## config.mk

```make
export PLATFORM = asap7
export DESIGN_NAME = w_backward_arbiter
export DESIGN_NICKNAME = d
export VERILOG_FILES = /design/src/rtl/w_backward_arbiter.sv
export SDC_FILE = /design/constraint.sdc
export NUM_CORES = 1
export LEC_CHECK = 0
export BUFFER_PORTS_ARGS = -buffer_cell BUFx4_ASAP7_75t_R
export CAP_MARGIN = 0
export CORE_MARGIN = 1.5
export CORE_UTILIZATION = 50
export CORNER = BC
export DETAILED_ROUTE_END_ITERATION = 6
export PLACE_DENSITY = 0.83
export SLEW_MARGIN = 20
export SYNTH_ARGS = -nofsm -noshare
export SYNTH_HDL_FRONTEND = slang
export SYNTH_SLANG_ARGS = --single-unit
```

## constraint.sdc

```tcl
# times in ps, capacitances in fF
create_clock -name ACLK -period 300 [get_ports ACLK]
set_clock_uncertainty 10 [all_clocks]
set_input_delay 30 -clock ACLK [delete_from_list [all_inputs] [get_ports ACLK]]
set_output_delay 30 -clock ACLK [all_outputs]
set_load 0.5 [all_outputs]
```

## src/rtl/w_backward_arbiter.sv

```systemverilog
// ============================================================================
// Module   : w_backward_arbiter
// Brief    : Round-robin merge of four B-channel responses into one
//            registered 14-bit stream.
// Revision : 1.0  initial release
// ============================================================================
`default_nettype none

module w_backward_arbiter (
    input  logic        ACLK,
    input  logic        ARESETn,
    input  logic [13:0] DATA0,
    input  logic [13:0] DATA1,
    input  logic [13:0] DATA2,
    input  logic [13:0] DATA3,
    input  logic        VALID0,
    input  logic        VALID1,
    input  logic        VALID2,
    input  logic        VALID3,
    output logic        READY0,
    output logic        READY1,
    output logic        READY2,
    output logic        READY3,
    output logic [13:0] DATAo,
    output logic        VALIDo,
    input  logic        READYo
);

    logic [13:0] r_data;
    logic        r_valid;
    logic [1:0]  r_ptr;

    logic [3:0]  w_valid;
    logic [1:0]  w_idx;
    logic [1:0]  w_win;
    logic        w_found;
    logic        w_load;
    logic        w_grant;
    logic [3:0]  w_ready;
    logic [13:0] w_win_data;

    assign w_valid = {VALID3, VALID2, VALID1, VALID0};

    // First valid slave starting from the priority pointer, wrapping mod 4.
    always_comb begin
        w_found = 1'b0;
        w_win   = 2'd0;
        w_idx   = 2'd0;
        for (int i = 0; i < 4; i++) begin
            w_idx = r_ptr + 2'(i);
            if (!w_found && w_valid[w_idx]) begin
                w_found = 1'b1;
                w_win   = w_idx;
            end
        end
    end

    // Held in reset, the register cannot take a beat, so no slave is acknowledged.
    assign w_load  = (~r_valid | READYo) & ARESETn;
    assign w_grant = w_load & w_found;
    assign w_ready = w_grant ? (4'b0001 << w_win) : 4'b0000;

    assign READY0 = w_ready[0];
    assign READY1 = w_ready[1];
    assign READY2 = w_ready[2];
    assign READY3 = w_ready[3];

    always_comb begin
        w_win_data = DATA0;
        case (w_win)
            2'd0:    w_win_data = DATA0;
            2'd1:    w_win_data = DATA1;
            2'd2:    w_win_data = DATA2;
            default: w_win_data = DATA3;
        endcase
    end

    always_ff @(posedge ACLK or negedge ARESETn) begin
        if (!ARESETn) begin
            r_data  <= 14'h0000;
            r_valid <= 1'b0;
            r_ptr   <= 2'd0;
        end else if (w_load) begin
            if (w_found) begin
                r_data  <= w_win_data;
                r_valid <= 1'b1;
                r_ptr   <= w_win + 2'd1;
            end else begin
                r_valid <= 1'b0;
            end
        end
    end

    assign DATAo  = r_data;
    assign VALIDo = r_valid;

endmodule

`default_nettype wire

```

## asap7_excerpts/config.mk

```make
# From asap7/config.mk (excerpt)
# A value set with ?= is a default, which the design's own settings replace.
export DONT_USE_CELLS          = *x1p*_ASAP7* *xp*_ASAP7*
export DONT_USE_CELLS          += SDF* ICG*
export PLACE_DENSITY ?= 0.60
export MIN_ROUTING_LAYER       ?= M2
export MIN_CLK_ROUTING_LAYER   ?= M4
export MAX_ROUTING_LAYER       ?= M7
```

## asap7_excerpts/tech.lef

```lef
# From asap7/lef/asap7_tech_1x_201209.lef (excerpt)
LAYER M1
  TYPE ROUTING ;
  DIRECTION VERTICAL ;
  PITCH 0.036 ;
  WIDTH 0.018 ;
END M1
LAYER M2
  TYPE ROUTING ;
  DIRECTION HORIZONTAL ;
  WIDTH 0.018 ;
  PITCH 0.045 0.036 ;
END M2
LAYER M3
  TYPE ROUTING ;
  DIRECTION VERTICAL ;
  PITCH 0.036 ;
  WIDTH 0.018 ;
END M3
LAYER M4
  TYPE ROUTING ;
  DIRECTION HORIZONTAL ;
  PITCH 0.048 ;
  WIDTH 0.024 ;
END M4
LAYER M5
  TYPE ROUTING ;
  DIRECTION VERTICAL ;
  PITCH 0.048 ;
  WIDTH 0.024 ;
END M5
LAYER M6
  TYPE ROUTING ;
  DIRECTION HORIZONTAL ;
  PITCH 0.064 ;
  WIDTH 0.032 ;
END M6
LAYER M7
  TYPE ROUTING ;
  DIRECTION VERTICAL ;
  PITCH 0.064 ;
  WIDTH 0.032 ;
  TYPE ROUTING ;
  DIRECTION VERTICAL ;
END M7
# From asap7/lef/asap7sc7p5t_28_R_1x_220121a.lef (excerpt)
SITE asap7sc7p5t
  CLASS CORE ;
  SIZE 0.054 BY 0.270 ;
END asap7sc7p5t
```

## asap7_excerpts/setRC.tcl

```tcl
# From asap7/setRC.tcl (excerpt)
# kohm/um and fF/um, for estimates until the routed wires are extracted.
set_layer_rc -layer M2 -resistance 4.62311E-02 -capacitance 1.84542E-01
set_layer_rc -layer M3 -resistance 3.63251E-02 -capacitance 1.53955E-01
set_layer_rc -layer M4 -resistance 2.03083E-02 -capacitance 1.89434E-01
set_layer_rc -layer M5 -resistance 1.93005E-02 -capacitance 1.71593E-01
set_layer_rc -layer M6 -resistance 1.18619E-02 -capacitance 1.76146E-01
set_layer_rc -layer M7 -resistance 1.25311E-02 -capacitance 1.47030E-01
set_wire_rc -signal -resistance 3.23151E-02 -capacitance 1.73323E-01
set_wire_rc -clock -resistance 5.13971E-02 -capacitance 1.44549E-01
```

## asap7_excerpts/cells.lib

```liberty
/* Excerpt of the cell library that the flow read, with its values unchanged. Cells: for some kinds
   of gate, the type with the most total area after synthesis (run 1). Some cells of the worst setup
   path after layout (run 1) are included. Delay tables are given for some arcs of that path, cut to
   the rows and columns near its slews and loads. Further tables are examples, with their first few
   index points only. Units and nominal conditions, the same in each file, are given once.
   Everything else is left out. */
/* asap7/lib/NLDM/asap7sc7p5t_INVBUF_RVT_FF_nldm_220122.lib.gz */
library (asap7sc7p5t_INVBUF_RVT_FF_nldm_211120) {
  delay_model : table_lookup;
  capacitive_load_unit (1,ff);
  leakage_power_unit : "1pW";
  time_unit : "1ps";
  voltage_unit : "1V";
  nom_temperature : 0;
  nom_voltage : 0.77;
  operating_conditions (PVT_0P77V_0C) {
    process : 1;
    temperature : 0;
    voltage : 0.77;
  }
  lu_table_template (delay_template_7x7_x1) {
    variable_1 : input_net_transition;
    variable_2 : total_output_net_capacitance;
  }
  cell (BUFx3_ASAP7_75t_R) {
    area : 0.08748;
    pin (Y) {
      direction : output;
      function : "A";
      timing () {
        related_pin : "A";
        timing_sense : positive_unate;
        timing_type : combinational;
        cell_rise (delay_template_7x7_x1) {
          index_1 ("5, 10");
          index_2 ("5.76, 11.52, 23.04");
          values ( \
            "16.1685, 21.4832, 31.7658", \
            "17.6644, 22.9715, 33.2555" \
          );
        }
      }
    }
    pin (A) {
      direction : input;
      capacitance : 0.693513;
    }
  }
  cell (INVx1_ASAP7_75t_R) {
    area : 0.04374;
    pin (Y) {
      direction : output;
      function : "!A";
      timing () {
        related_pin : "A";
        timing_sense : negative_unate;
        timing_type : combinational;
        cell_rise (delay_template_7x7_x1) {
          index_1 ("20, 40, 80");
          index_2 ("1.44, 2.88, 5.76, 11.52");
          values ( \
            "11.5546, 16.0743, 23.6779, 38.7117", \
            "15.3862, 21.4407, 30.6086, 45.8807", \
            "20.7902, 28.861, 41.2033, 59.6935" \
          );
        }
      }
    }
    pin (A) {
      direction : input;
      capacitance : 0.683716;
    }
  }
}
/* asap7/lib/NLDM/asap7sc7p5t_OA_RVT_FF_nldm_211120.lib.gz */
library (asap7sc7p5t_OA_RVT_FF_nldm_211120) {
  cell (OA31x2_ASAP7_75t_R) {
    area : 0.2187;
    leakage_power () {
      value : 137.086;
    }
    pin (Y) {
      direction : output;
      function : "(A1 * B1) + (A2 * B1) + (A3 * B1)";
    }
    pin (A1) {
      direction : input;
      capacitance : 0.976859;
    }
    pin (A2) {
      direction : input;
      capacitance : 0.981166;
    }
    pin (A3) {
      direction : input;
      capacitance : 1.15869;
    }
    pin (B1) {
      direction : input;
      capacitance : 0.556164;
    }
  }
}
/* asap7/lib/NLDM/asap7sc7p5t_SIMPLE_RVT_FF_nldm_211120.lib.gz */
library (asap7sc7p5t_SIMPLE_RVT_FF_nldm_250407) {
  lu_table_template (delay_template_7x7) {
    variable_1 : input_net_transition;
    variable_2 : total_output_net_capacitance;
  }
  cell (AND3x1_ASAP7_75t_R) {
    area : 0.08748;
    cell_leakage_power : 64.4823;
    leakage_power () {
      value : 64.4823;
    }
    pin (Y) {
      direction : output;
      function : "(A * B * C)";
      timing () {
        related_pin : "B";
        timing_sense : positive_unate;
        timing_type : combinational;
        cell_rise (delay_template_7x7) {
          index_1 ("20, 40");
          index_2 ("0.72, 1.44");
          values ( \
            "19.5793, 22.1907", \
            "22.2795, 24.9614" \
          );
        }
      }
    }
    pin (A) {
      direction : input;
      capacitance : 0.653322;
    }
    pin (B) {
      direction : input;
      capacitance : 0.612447;
    }
    pin (C) {
      direction : input;
      capacitance : 0.645417;
    }
  }
  cell (OR3x1_ASAP7_75t_R) {
    area : 0.08748;
    pin (Y) {
      direction : output;
      function : "(A) + (B) + (C)";
      timing () {
        related_pin : "A";
        timing_sense : positive_unate;
        timing_type : combinational;
        cell_rise (delay_template_7x7) {
          index_1 ("40, 80");
          index_2 ("0.72, 1.44, 2.88");
          values ( \
            "15.6893, 17.8332, 21.7898", \
            "18.452, 20.6763, 24.6344" \
          );
        }
      }
    }
    pin (A) {
      direction : input;
      capacitance : 0.653695;
    }
    pin (B) {
      direction : input;
      capacitance : 0.613187;
    }
    pin (C) {
      direction : input;
      capacitance : 0.646268;
    }
  }
}
/* asap7/lib/NLDM/asap7sc7p5t_SEQ_RVT_FF_nldm_220123.lib */
library (asap7sc7p5t_SEQ_RVT_FF_nldm_220123) {
  lu_table_template (delay_template_7x7) {
    variable_1 : input_net_transition;
    variable_2 : total_output_net_capacitance;
  }
  power_lut_template (passive_power_template_7x1) {
    variable_1 : input_transition_time;
  }
  cell (DFFASRHQNx1_ASAP7_75t_R) {
    area : 0.37908;
    leakage_power () {
      value : 190.671;
    }
    pin (QN) {
      direction : output;
      function : "IQN";
      timing () {
        related_pin : "CLK";
        timing_sense : non_unate;
        timing_type : rising_edge;
        cell_fall (delay_template_7x7) {
          index_1 ("20, 40, 80");
          index_2 ("1.44, 2.88, 5.76");
          values ( \
            "44.7739, 51.0991, 60.73", \
            "48.9207, 55.2367, 64.8754", \
            "54.4289, 60.7485, 70.3828" \
          );
        }
      }
    }
    pin (CLK) {
      direction : input;
      capacitance : 0.503152;
      internal_power () {
        when : "(!D * !RESETN * !SETN * !QN)";
        rise_power (passive_power_template_7x1) {
          index_1 ("5, 10, 20");
          values ( \
            "0.3345, 0.32966, 0.324972" \
          );
        }
      }
    }
    pin (D) {
      direction : input;
      capacitance : 0.623429;
    }
    pin (RESETN) {
      direction : input;
      capacitance : 0.802909;
    }
    pin (SETN) {
      direction : input;
      capacitance : 1.16446;
    }
    ff (IQN,IQNN) {
      clear : "!SETN";
      clocked_on : "CLK";
      next_state : "!D";
      preset : "!RESETN";
    }
  }
}
```

== Cells and area after synthesis (run 1), for the excerpt's cell types ==
{| class="wikitable"
|+ Cells by type
! library cell !! count !! area (um2)
|-
| DFFASRHQNx1 || 17 || 6.444
|-
| OA31x2 || 19 || 4.155
|-
| AND3x1 || 34 || 2.974
|-
| INVx1 || 20 || 0.875
|-
| BUFx3 || 6 || 0.525
|-
| OR3x1 || 1 || 0.087
|-
| other types (23) || 79 || 9.331
|-
| total || 176 || 24.392
|}

== Worst setup path after layout (run 1), arc by arc ==
Extracted parasitics: loads include the wires, and delays are computed at the effective capacitance, not at the whole load.

* Kind: register to output
* Clock arrival at the launching flip-flop: 32.6 ps

{| class="wikitable"
|+ Arc by arc
! library cell !! pins !! edges !! input wire delay (ps) !! slew at the input (ps) !! load (fF) !! arc delay (ps)
|-
| DFFASRHQNx1 || CLK->QN || rise->fall || 0.0 || 22.4 || 5.20 || 58.9
|-
| INVx1 || A->Y || fall->rise || 0.8 || 40.0 || 3.55 || 23.5
|-
| AND4x1 || A->Y || rise->rise || 0.2 || 30.5 || 9.02 || 49.4
|-
| OR3x1 || A->Y || rise->rise || 0.5 || 61.0 || 0.73 || 17.2
|-
| BUFx3 || A->Y || rise->rise || 0.0 || 8.0 || 13.81 || 22.6
|-
| AND3x1 || B->Y || rise->rise || 4.0 || 34.9 || 0.69 || 21.5
|-
| BUFx4 || A->Y || rise->rise || 0.1 || 9.5 || 0.85 || 17.4
|}

* Arrival: 248.6 ps
* Data required time: 260.0 ps
* Path slack: 11.4 ps

==> impl_summary.log, run 1 <==
INFO  metric status = completed
INFO  metric wire_length_of_the_first_global_routing_pass = 946 um
INFO  metric largest_net_degree_at_the_start_of_global_routing = 22
INFO  metric grt_setup_unrepaired = no
INFO  metric slew_violations = 0
INFO  metric pwr-share-comb = 0.589
INFO  metric period_utilization_post_route = 0.962
INFO  metric die_area = 99.7 um^2
INFO  metric fp.dieH = 9.98 um
INFO  metric cap_viol_max_count = 0
INFO  metric crit_start = r_ptr[0]
INFO  metric core_region_area = 47.0 um^2
INFO  metric p_int = 281 uW
INFO  metric p_clk_frac = 0.104
INFO  metric grt_overflow_total = 0
INFO  metric arrival = 249 ps
INFO  metric critical_path_class = register to output pin
INFO  metric yosys_reg_bits = 17
INFO  metric clkTransAtPathRegs = 22 ps
INFO  metric power_switching_share = 0.362
INFO  metric timing_worst_slew_pin_value = 126 ps
INFO  metric routed_wirelength = 609 um
INFO  metric detail_route.wl_per_cell = 1.92 um
INFO  metric startpoint_type = register
INFO  metric num_rows = 25
INFO  metric period_needed = 289 ps
INFO  metric hold_path_class = primary input to register
INFO  metric num_antenna_cells = 0
INFO  metric cts.root.buffer_cell = BUFx2_ASAP7_75t_R
INFO  metric dp_hpwl = 496 um
INFO  metric cts_buffer_depth = 2
INFO  metric peakVddDrop = 2.70 mV
INFO  metric p_sw = 159 uW
INFO  metric number_of_buffers_created_by_cts = 3
INFO  metric fin_cells = 317
INFO  metric path_max_fanout = 19
INFO  metric post-place-cells = 310
INFO  metric hold_path_startpoint = READYo
INFO  metric floorplan.initialDensity = 0.519
INFO  metric antenna_violating_nets_post_route = 0
INFO  metric power-per-cell-area = 12900 nW/um^2
INFO  metric gp_congestion = 0.498
INFO  metric setup.reg_to_reg.worst_slack = 58 ps
INFO  metric post_cts_resized = 0
INFO  metric first_global_vias = 1920
INFO  metric holdWs = 7.90 ps
INFO  metric final_core_utilization = 0.722
INFO  metric timing.slew.headroom = 0.606
INFO  metric multi_input_comb_area = 15.2 um^2
INFO  metric leakagePower = 17.9 nW
INFO  metric worstSkewPairLatency = 33 ps
INFO  metric final-seq-area = 6.44 um^2
INFO  metric num_vias = 2084
INFO  metric distinct_cell_type_count_of_the_synthesized_netlist = 29
INFO  metric num_io_pins = 82
INFO  metric numPortBuffers = 81
INFO  metric syn-cell-area = 24.4 um^2
INFO  metric die_width = 9.98 um
INFO  metric totalNegativeSetupSlack = 0 ps
INFO  metric cp-end-kind = output pin
INFO  metric drive_gt1_frac = 0.498
INFO  metric drtPass1Iterations = 4
INFO  metric synth.yosys.seq_area_share = 0.264
INFO  metric postSynthAreaPerCell = 0.139 um^2
INFO  metric timing_hold_violations_final = 0
INFO  metric num_clock_sinks = 17
INFO  metric detail_route.drc_violations = 0
INFO  metric layout.nets = 331
INFO  metric tritoncts_clock_tree = built
INFO  metric htree_num_levels = 1
INFO  metric area_overhead_of_the_layout_relative_to_synthesis = 39.2%
INFO  metric post_synth_inst_count = 176
INFO  metric drt-initial-drc-count = 36
INFO  metric synth.yosys.warnings = 1
INFO  metric critical_path.reg2reg.startpoint = r_ptr[0]
INFO  metric seqPwrFrac = 0.308
INFO  metric report.final.setup_viol = 0
INFO  metric n_fill_cell = 250
INFO  metric groute.usage.overall = 0.0738
INFO  metric cp.required = 260 ps
INFO  metric maxClockFrequency = 3.47 GHz
INFO  metric post_drt_via_cell_ratio = 6.57
## power groups by stage
stage | registers (mW) | logic (mW) | clock network, mW
floorplan | 0.133 | 0.194 | 0
global placement | 0.139 | 0.253 | 0
detailed placement | 0.140 | 0.255 | 0
CTS | 0.137 | 0.256 | 0.0465
global route | 0.137 | 0.270 | 0.0496
finish | 0.135 | 0.259 | 0.0455
## critical path: stages, from the launching register on
cell	delay, ps
DFFASRHQNx1_ASAP7_75t_R	59
INVx1_ASAP7_75t_R	23
AND4x1_ASAP7_75t_R	49
OR3x1_ASAP7_75t_R	17
BUFx3_ASAP7_75t_R	23
AND3x1_ASAP7_75t_R	21
BUFx4_ASAP7_75t_R	17
## final timing paths
| kind | to | depth (start not counted) |
|---|---|---|
| min in group asynchronous | DATAo[2] | 3 |
| worst min-delay path | VALIDo | 3 |
| max in group asynchronous | r_ptr[1] | 3 |
| worst min register to register | VALIDo | 2 |
| worst max register to register | DATAo[2] | 6 |
| worst max-delay path | READY0 | 6 |
## sequential cells by signal, summed over array words and instances, names as in the netlist
name / count
DATAo: 14
VALIDo: 1
r_ptr: 2
## cells in the mapped netlist (all sizes together)
cell | instances | area (um^2)
AND2 | 7 | 0.612
AND3 | 34 | 2.97
AND4 | 1 | 0.102
AO21 | 10 | 0.875
AO211 | 1 | 0.233
AO22 | 1 | 0.131
AO221 | 11 | 1.60
AO31 | 5 | 1.17
AOI21 | 2 | 0.233
AOI221 | 1 | 0.204
BUF | 17 | 1.81
DFFASRHQN | 17 | 6.44
INV | 21 | 0.933
NAND2 | 15 | 1.31
NAND3 | 1 | 0.160
NOR2 | 1 | 0.0875
NOR3 | 1 | 0.292
OA21 | 5 | 0.510
OA211 | 1 | 0.117
OA31 | 19 | 4.16
OAI21 | 1 | 0.117
OR2 | 1 | 0.0875
OR3 | 1 | 0.0875
OR4 | 1 | 0.102
TIEHI | 1 | 0.0437
## cell type report
class / count / share of cell area
multi-input cells: 120 / 0.447
repair buffers: 88 / 0.262
flip-flops and latches: 17 / 0.190
well taps: 50 / 0.0430
inverters: 21 / 0.0275
tie cells: 17 / 0.0219
clock buffers: 4 / 0.00859
## layer usage
metal / vias to the layer above / track usage / routed length (um)
M1: 801 / - / -
M2: 1073 / 0.164 / 218
M3: 166 / 0.136 / 263
M4: 44 / 0.0302 / 83
M5: 0 / 0.0313 / 43
M6: 0 / 0 / 0
M7: - / 0 / 0
## cells in the final DEF (no fill, tap or decap), types with 2 or more instances in the layout
| master | n |
|---|---|
| AO221x1_ASAP7_75t_R | 11 |
| INVx1_ASAP7_75t_R | 20 |
| AO31x2_ASAP7_75t_R | 5 |
| AND2x2_ASAP7_75t_R | 7 |
| OA21x2_ASAP7_75t_R | 5 |
| AOI21x1_ASAP7_75t_R | 2 |
| OA31x2_ASAP7_75t_R | 19 |
| AND3x1_ASAP7_75t_R | 34 |
| DFFASRHQNx1_ASAP7_75t_R | 17 |
| BUFx4_ASAP7_75t_R | 81 |
| TIEHIx1_ASAP7_75t_R | 17 |
| BUFx3_ASAP7_75t_R | 4 |
| AO21x1_ASAP7_75t_R | 10 |
| NAND2x1_ASAP7_75t_R | 15 |
| BUFx2_ASAP7_75t_R | 6 |
## repair_timing
action                                  CTS  global route
hold buffers                              1             1
endpoints found under the setup margin    0             1
hold endpoints to repair                 17             1
setup buffers                             0             1
## through the flow
| stage | power, mW | instance area (um^2) | worst slack, ps |
|---|---|---|---|
| floorplan | 0.327 | 25.1 | 76.8 |
| global placement | 0.392 | 33.4 | 47.8 |
| detailed placement | 0.395 | 33.4 | 44.2 |
| CTS | 0.440 | 33.8 | 5.29 |
| global route | 0.457 | 33.9 | 2.51 |
| finish | 0.439 | 33.9 | 11.4 |
## kinds of logic after synthesis
group	count (synthesis)	share of synthesized area
and+or+nand+nor	63	0.238
AOI/OAI and AO/OA	57	0.383
buffers and inverters	38	0.112
DFF	17	0.264
other	1	0.00179
Note: power is estimated with default switching activity, not from simulation.
==> inputs of run 2 (changes only) <==
BUFFER_PORTS_ARGS = unset   (was -buffer_cell BUFx4_ASAP7_75t_R)
CORE_UTILIZATION = 56   (was 50)
DONT_BUFFER_PORTS = 1   (was unset)
PLACE_DENSITY = 0.74   (was 0.83)
==> run 2 against run 1 <==
Non-clock buffer count is 50 lower. Highest routed layer unchanged. Register-to-register slack worse by 22 ps. Routed wire length is 1.1% lower. Critical path depth fell by 1. Final area is 18% lower. Combinational power down 18%.
==> impl_summary.log, run 2 (synthesis gave the netlist of run 1 again) <==
INFO  metric status = completed
INFO  metric cp-end-kind = output pin
INFO  metric timing.hold.worst_endpoint = VALIDo
INFO  metric detail_route.wl_per_cell = 2.29 um
INFO  metric startpoint_type = register
INFO  metric totalNegativeSetupSlack = 0 ps
INFO  metric critPathMaxStageDelay = 70 ps
INFO  metric layout.cells.most_common = BUFx2_ASAP7_75t_R
INFO  metric wire_length_of_the_first_global_routing_pass = 896 um
INFO  metric drive_gt1_frac = 0.382
INFO  metric maxClockFrequency = 3.52 GHz
INFO  metric cell_by_cell_listing_of_the_critical_path = AND2x2, AO21x1, AO221x1, BUFx3, AND3x1
INFO  metric worstSkewPairLatency = 33 ps
INFO  metric num_rows = 23
INFO  metric hold_path_startpoint = READYo
INFO  metric number_of_buffer_and_inverter_instances_along_the_worst_setup_path = 1
INFO  metric antenna_violating_nets_post_route = 0
INFO  metric cp.required = 260 ps
INFO  metric use_m4 = 0.0349
INFO  metric cts.repair_timing.setup_buffer_count = 0
INFO  metric cap_viol_max_count = 0
INFO  metric critical_path_class = register to output pin
INFO  metric slew_violations = 0
INFO  metric grt_overflow_total = 0
INFO  metric period_needed = 284 ps
INFO  metric largest_net_degree_at_the_start_of_global_routing = 20
INFO  metric number_of_buffers_created_by_cts = 3
INFO  metric critical_path.reg2reg.startpoint = r_ptr[1]
INFO  metric cts_buffer_depth = 2
INFO  metric dp_hpwl = 464 um
INFO  metric post-place-cells = 227
INFO  metric routed_wirelength = 602 um
INFO  metric area_overhead_of_the_layout_relative_to_synthesis = 13.9%
INFO  metric tritoncts_clock_tree = built
INFO  metric die_width = 9.60 um
INFO  metric post_cts_resized = 0
INFO  metric leakagePower = 12.8 nW
INFO  metric post_cts_hold_buffer_count = 32
INFO  metric num_vias = 1903
INFO  metric rr_worst_depth = 7
INFO  metric timing_worst_slew_pin_value = 120 ps
INFO  metric power-per-cell-area = 14200 nW/um^2
INFO  metric floorplan.initialDensity = 0.601
INFO  metric groute.layer.m2.usage = 0.153
INFO  metric num_clock_sinks = 17
INFO  metric drt-initial-drc-count = 17
INFO  metric drtPass1Iterations = 2
INFO  metric path_delay_family = flip-flops
INFO  metric setup.reg_to_reg.worst_slack = 36 ps
INFO  metric arrival = 244 ps
INFO  metric num_antenna_cells = 0
INFO  metric groute.usage.overall = 0.0786
INFO  metric timing.slew.headroom = 0.624
INFO  metric n_fill_cell = 217
INFO  metric regToRegEndpoint = DATAo[5]
INFO  metric htree_num_levels = 1
INFO  metric clkTransAtPathRegs = 23 ps
INFO  metric grt_util_m3 = 0.144
INFO  metric layout.cells.most_common_list = BUFx2_ASAP7_75t_R (36), AND3x1_ASAP7_75t_R (34), INVx1_ASAP7_75t_R (20), OA31x2_ASAP7_75t_R (19)
INFO  metric crit_start = r_ptr[1]
INFO  metric die_area = 92.1 um^2
INFO  metric detail_route.drc_violations = 0
INFO  metric post_drt_via_cell_ratio = 7.24
INFO  metric hold_path_class = primary input to register
INFO  metric fp.dieH = 9.60 um
INFO  metric layout.nets = 281
INFO  metric period_utilization_post_route = 0.948
INFO  metric gp_congestion = 0.519
INFO  metric grt.busiest_layer = M2
INFO  metric grt_setup_unrepaired = no
INFO  metric largest_reg_flops = 14
INFO  metric timing_hold_violations_final = 0
INFO  metric first_global_vias = 1788
INFO  metric hold_path_depth = 3
INFO  metric path_max_fanout = 17
INFO  metric num_io_pins = 82
INFO  metric peakVddDrop = 4.58 mV
INFO  metric cts.root.buffer_cell = BUFx2_ASAP7_75t_R
INFO  metric core_region_area = 40.6 um^2
INFO  metric report.final.setup_viol = 0
INFO  metric fin_cells = 263
INFO  metric numPortBuffers = 0
INFO  metric slowest_stage = DFFASRHQNx1_ASAP7_75t_R
## run 2: changes by cell type in the layout (fill, tap and decap cells not counted), sizes merged
cell | before | now
BUF | 92 | 42
## run 2: where the power goes
group          switching, mW  internal (mW)
Sequential            0.0237          0.114
Combinational          0.101          0.111
Clock                 0.0282         0.0178
## run 2: worst register-to-register path, stage delays in order, from the launching register on
cell and delay, ps:
DFFASRHQNx1_ASAP7_75t_R 70, INVx2_ASAP7_75t_R 20, AO21x1_ASAP7_75t_R 19, AO221x1_ASAP7_75t_R 41
BUFx3_ASAP7_75t_R 34, AND3x1_ASAP7_75t_R 24, OA31x2_ASAP7_75t_R 22, BUFx2_ASAP7_75t_R 13
## run 2: cell type report
class | instances | area [um^2] | area share
clock buffer | 4 | 0.292 | 0.0105
multi-input combinational | 120 | 15.2 | 0.546
inverter | 21 | 0.933 | 0.0336
tie | 17 | 0.744 | 0.0268
sequential | 17 | 6.44 | 0.232
timing repair buffer | 38 | 2.86 | 0.103
tap | 46 | 1.34 | 0.0483
## run 2: routing by layer
layer	vias to the layer above	routed length (um)	share of wire
M3	163	263	0.44
M6	0	0	0
M4	48	83	0.14
M5	0	72	0.12
M7	-	0	0
M2	991	182	0.30
M1	701	-	-
## run 2: per-stage QoR
stage                      util  hold slack, ps  worst slack (ps)  cell area (um^2)  power [mW]
after CTS                 0.685            1.84              15.3              27.8       0.397
final                     0.685            2.58              15.6              27.8       0.395
after global placement    0.620            3.63              59.6              25.2       0.318
after global routing      0.685           0.757              7.67              27.8       0.410
after detailed placement  0.620            3.62              53.9              25.2       0.322
after floorplan               -            3.10              76.8              25.1       0.327
## run 2: how the worst max path moves through the flow
| stage | end | slack [ps] | cells past startpoint |
|---|---|---|---|
| 5_1_grt | READY0 | 8 | 5 |
| 2_1_floorplan | DATAo[0] | 77 | 8 |
| 4_1_cts | READY0 | 15 | 5 |
| 3_5_place_dp | DATAo[5] | 54 | 6 |
| 6_report | READY2 | 16 | 5 |
| 3_3_place_gp | DATAo[9] | 60 | 6 |
==> inputs of run 3 (changes only) <==
clock period = 270 ps   (was 300 ps; I/O delays follow)
==> run 3 against run 2 <==
Die area unchanged. Final area is 2.0% higher. Flip-flop and latch count is the same. Utilization is 1.4 points higher. Worst hold slack better by 1.7 ps. Global-route usage hardly changed.
==> impl_summary.log, run 3 (synthesis gave the netlist of run 1 again) <==
INFO  metric grt_overflow_total = 0
INFO  metric detail_route.wl_per_cell = 2.22 um
INFO  metric timing_hold_violations_final = 0
INFO  metric total_power = 448 uW
INFO  metric critical_path_class = register to output pin
INFO  metric post_drt_via_cell_ratio = 7.19
INFO  metric timing_worst_slew_pin_value = 87.9 ps
INFO  metric fp.dieH = 9.60 um
INFO  metric core_region_area = 40.6 um^2
INFO  metric cp.required = 233 ps
INFO  metric post_cts_resized = 0
INFO  metric maxClockFrequency = 3.86 GHz
INFO  metric final_core_utilization = 0.698
INFO  metric num_antenna_cells = 0
INFO  metric die_width = 9.60 um
INFO  metric critPathMaxStageDelay = 59 ps
INFO  metric drive_gt1_frac = 0.399
INFO  metric num_rows = 23
INFO  metric antenna_violating_nets_post_route = 0
INFO  metric cts.root.buffer_cell = BUFx2_ASAP7_75t_R
INFO  metric dp_hpwl = 468 um
INFO  metric clkTransAtPathRegs = 22 ps
INFO  metric path_delay_family = simple AND/OR/NAND/NOR gates
INFO  metric m2Wirelength = 187 um
INFO  metric cp-end-kind = output pin
INFO  metric floorplan.initialDensity = 0.601
INFO  metric routed_wirelength = 597 um
INFO  metric critical_path.reg2reg.startpoint = r_ptr[0]
INFO  metric regToRegEndpoint = DATAo[10]
INFO  metric status = completed
INFO  metric slowest_stage = DFFASRHQNx1_ASAP7_75t_R
INFO  metric postPlaceCellArea = 25.4 um^2
INFO  metric slew_violations = 0
INFO  metric groute.usage.overall = 0.0784
INFO  metric die_area = 92.1 um^2
INFO  metric design_area = 28.3 um^2
INFO  metric timing.slew.headroom = 0.725
INFO  metric first_global_vias = 1809
INFO  metric num_vias = 1934
INFO  metric hold_path_depth = 2
INFO  metric cell_by_cell_listing_of_the_critical_path = AND3x1, AO221x1, OR3x1, AND3x1
INFO  metric critical-path-top-cell-by-count = AND3x1_ASAP7_75t_R
INFO  metric grt_setup_unrepaired = no
INFO  metric tritoncts_clock_tree = built
INFO  metric fin_cells = 269
INFO  metric arrival = 222 ps
INFO  metric area_overhead_of_the_layout_relative_to_synthesis = 16.1%
INFO  metric totalNegativeSetupSlack = 0 ps
INFO  metric path_max_fanout = 19
INFO  metric layout.cells.most_common_list = BUFx2_ASAP7_75t_R (38), AND3x1_ASAP7_75t_R (34), INVx1_ASAP7_75t_R (20), OA31x2_ASAP7_75t_R (19)
INFO  metric timing.hold.worst_endpoint = r_ptr[1]
INFO  metric route.m3.wl = 255 um
INFO  metric drtPass1Iterations = 4
INFO  metric cap_viol_max_count = 0
INFO  metric cts_buffer_depth = 2
INFO  metric post-place-cells = 229
INFO  metric rr_worst_depth = 6
INFO  metric drt-initial-drc-count = 27
INFO  metric worstSkewPairLatency = 32 ps
INFO  metric report.final.setup_viol = 0
INFO  metric period_utilization_post_route = 0.959
INFO  metric setup.reg_to_reg.worst_slack = 28 ps
INFO  metric leakagePower = 13.2 nW
INFO  metric gp_congestion = 0.515
INFO  metric number_of_buffer_and_inverter_instances_along_the_worst_setup_path = 0
INFO  metric hold_path_startpoint = ARESETn
INFO  metric largest_reg_flops = 14
INFO  metric numPortBuffers = 0
INFO  metric setup_ws = 11.1 ps
INFO  metric number_of_buffers_created_by_cts = 3
INFO  metric multi_input_comb_area = 15.2 um^2
INFO  metric peakVddDrop = 4.98 mV
INFO  metric hold_path_class = primary input to register
INFO  metric num_io_pins = 82
INFO  metric holdWs = 4.27 ps
INFO  metric htree_num_levels = 1
INFO  metric wire_length_of_the_first_global_routing_pass = 896 um
INFO  metric startpoint_type = register
INFO  metric period_needed = 259 ps
INFO  metric power-per-cell-area = 15800 nW/um^2
INFO  metric m4WireLength = 81 um
INFO  metric layout.nets = 287
INFO  metric placement.setup.worst_slack = 29.7 ps
INFO  metric n_fill_cell = 205
INFO  metric final-seq-area = 6.44 um^2
INFO  metric largest_net_degree_at_the_start_of_global_routing = 20
INFO  metric detail_route.drc_violations = 0
INFO  metric layout.cells.most_common = BUFx2_ASAP7_75t_R
INFO  metric num_clock_sinks = 17
[run 3: worst max path at each step]
| stage | startpoint | to | slack [ps] | depth (start not counted) |
|---|---|---|---|---|
| after CTS | r_ptr[0] | READY0 | 11 | 4 |
| after detailed placement | r_ptr[1] | DATAo[2] | 30 | 5 |
| after floorplan | r_ptr[0] | DATAo[0] | 47 | 8 |
| after global placement | r_ptr[1] | DATAo[10] | 36 | 5 |
| final | r_ptr[0] | READY0 | 11 | 4 |
| after global routing | r_ptr[0] | READY0 | 4 | 4 |
[run 3: timing repair]
action | 4_1_cts | 5_1_grt
hold buffers | 33 | 1
setup buffers | 2 | 0
endpoints found under the hold margin | 33 | 1
endpoints found under the setup margin | 1 | 0
[run 3: layout make-up]
type / instances / share of cell area
multi-input cells: 120 / 0.535
well taps: 46 / 0.0473
clock buffers: 4 / 0.0103
repair buffers: 44 / 0.120
flip-flops and latches: 17 / 0.227
inverters: 21 / 0.0329
tie cells: 17 / 0.0262
[run 3: report_power, final]
group | switching, mW | internal, mW | total (mW)
Sequential | 0.0223 | 0.126 | 0.149
Clock | 0.0298 | 0.0198 | 0.0496
Combinational | 0.119 | 0.131 | 0.250
Total | 0.171 | 0.277 | 0.448
[run 3: layer usage]
| layer | part of all wire | global-route usage | vias up |
|---|---|---|---|
| M7 | 0 | 0 | - |
| M6 | 0 | 0 | 0 |
| M5 | 0.12 | 0.0582 | 0 |
| M4 | 0.14 | 0.0317 | 52 |
| M3 | 0.43 | 0.147 | 188 |
| M2 | 0.31 | 0.152 | 980 |
| M1 | - | - | 714 |
[run 3: worst register-to-register path, stage delays in order (launching register included)]
cell and delay (ps):
DFFASRHQNx1_ASAP7_75t_R 58, AND3x1_ASAP7_75t_R 24, AO221x1_ASAP7_75t_R 25, OR3x1_ASAP7_75t_R 50
AND3x1_ASAP7_75t_R 30, OA31x2_ASAP7_75t_R 22, BUFx2_ASAP7_75t_R 12
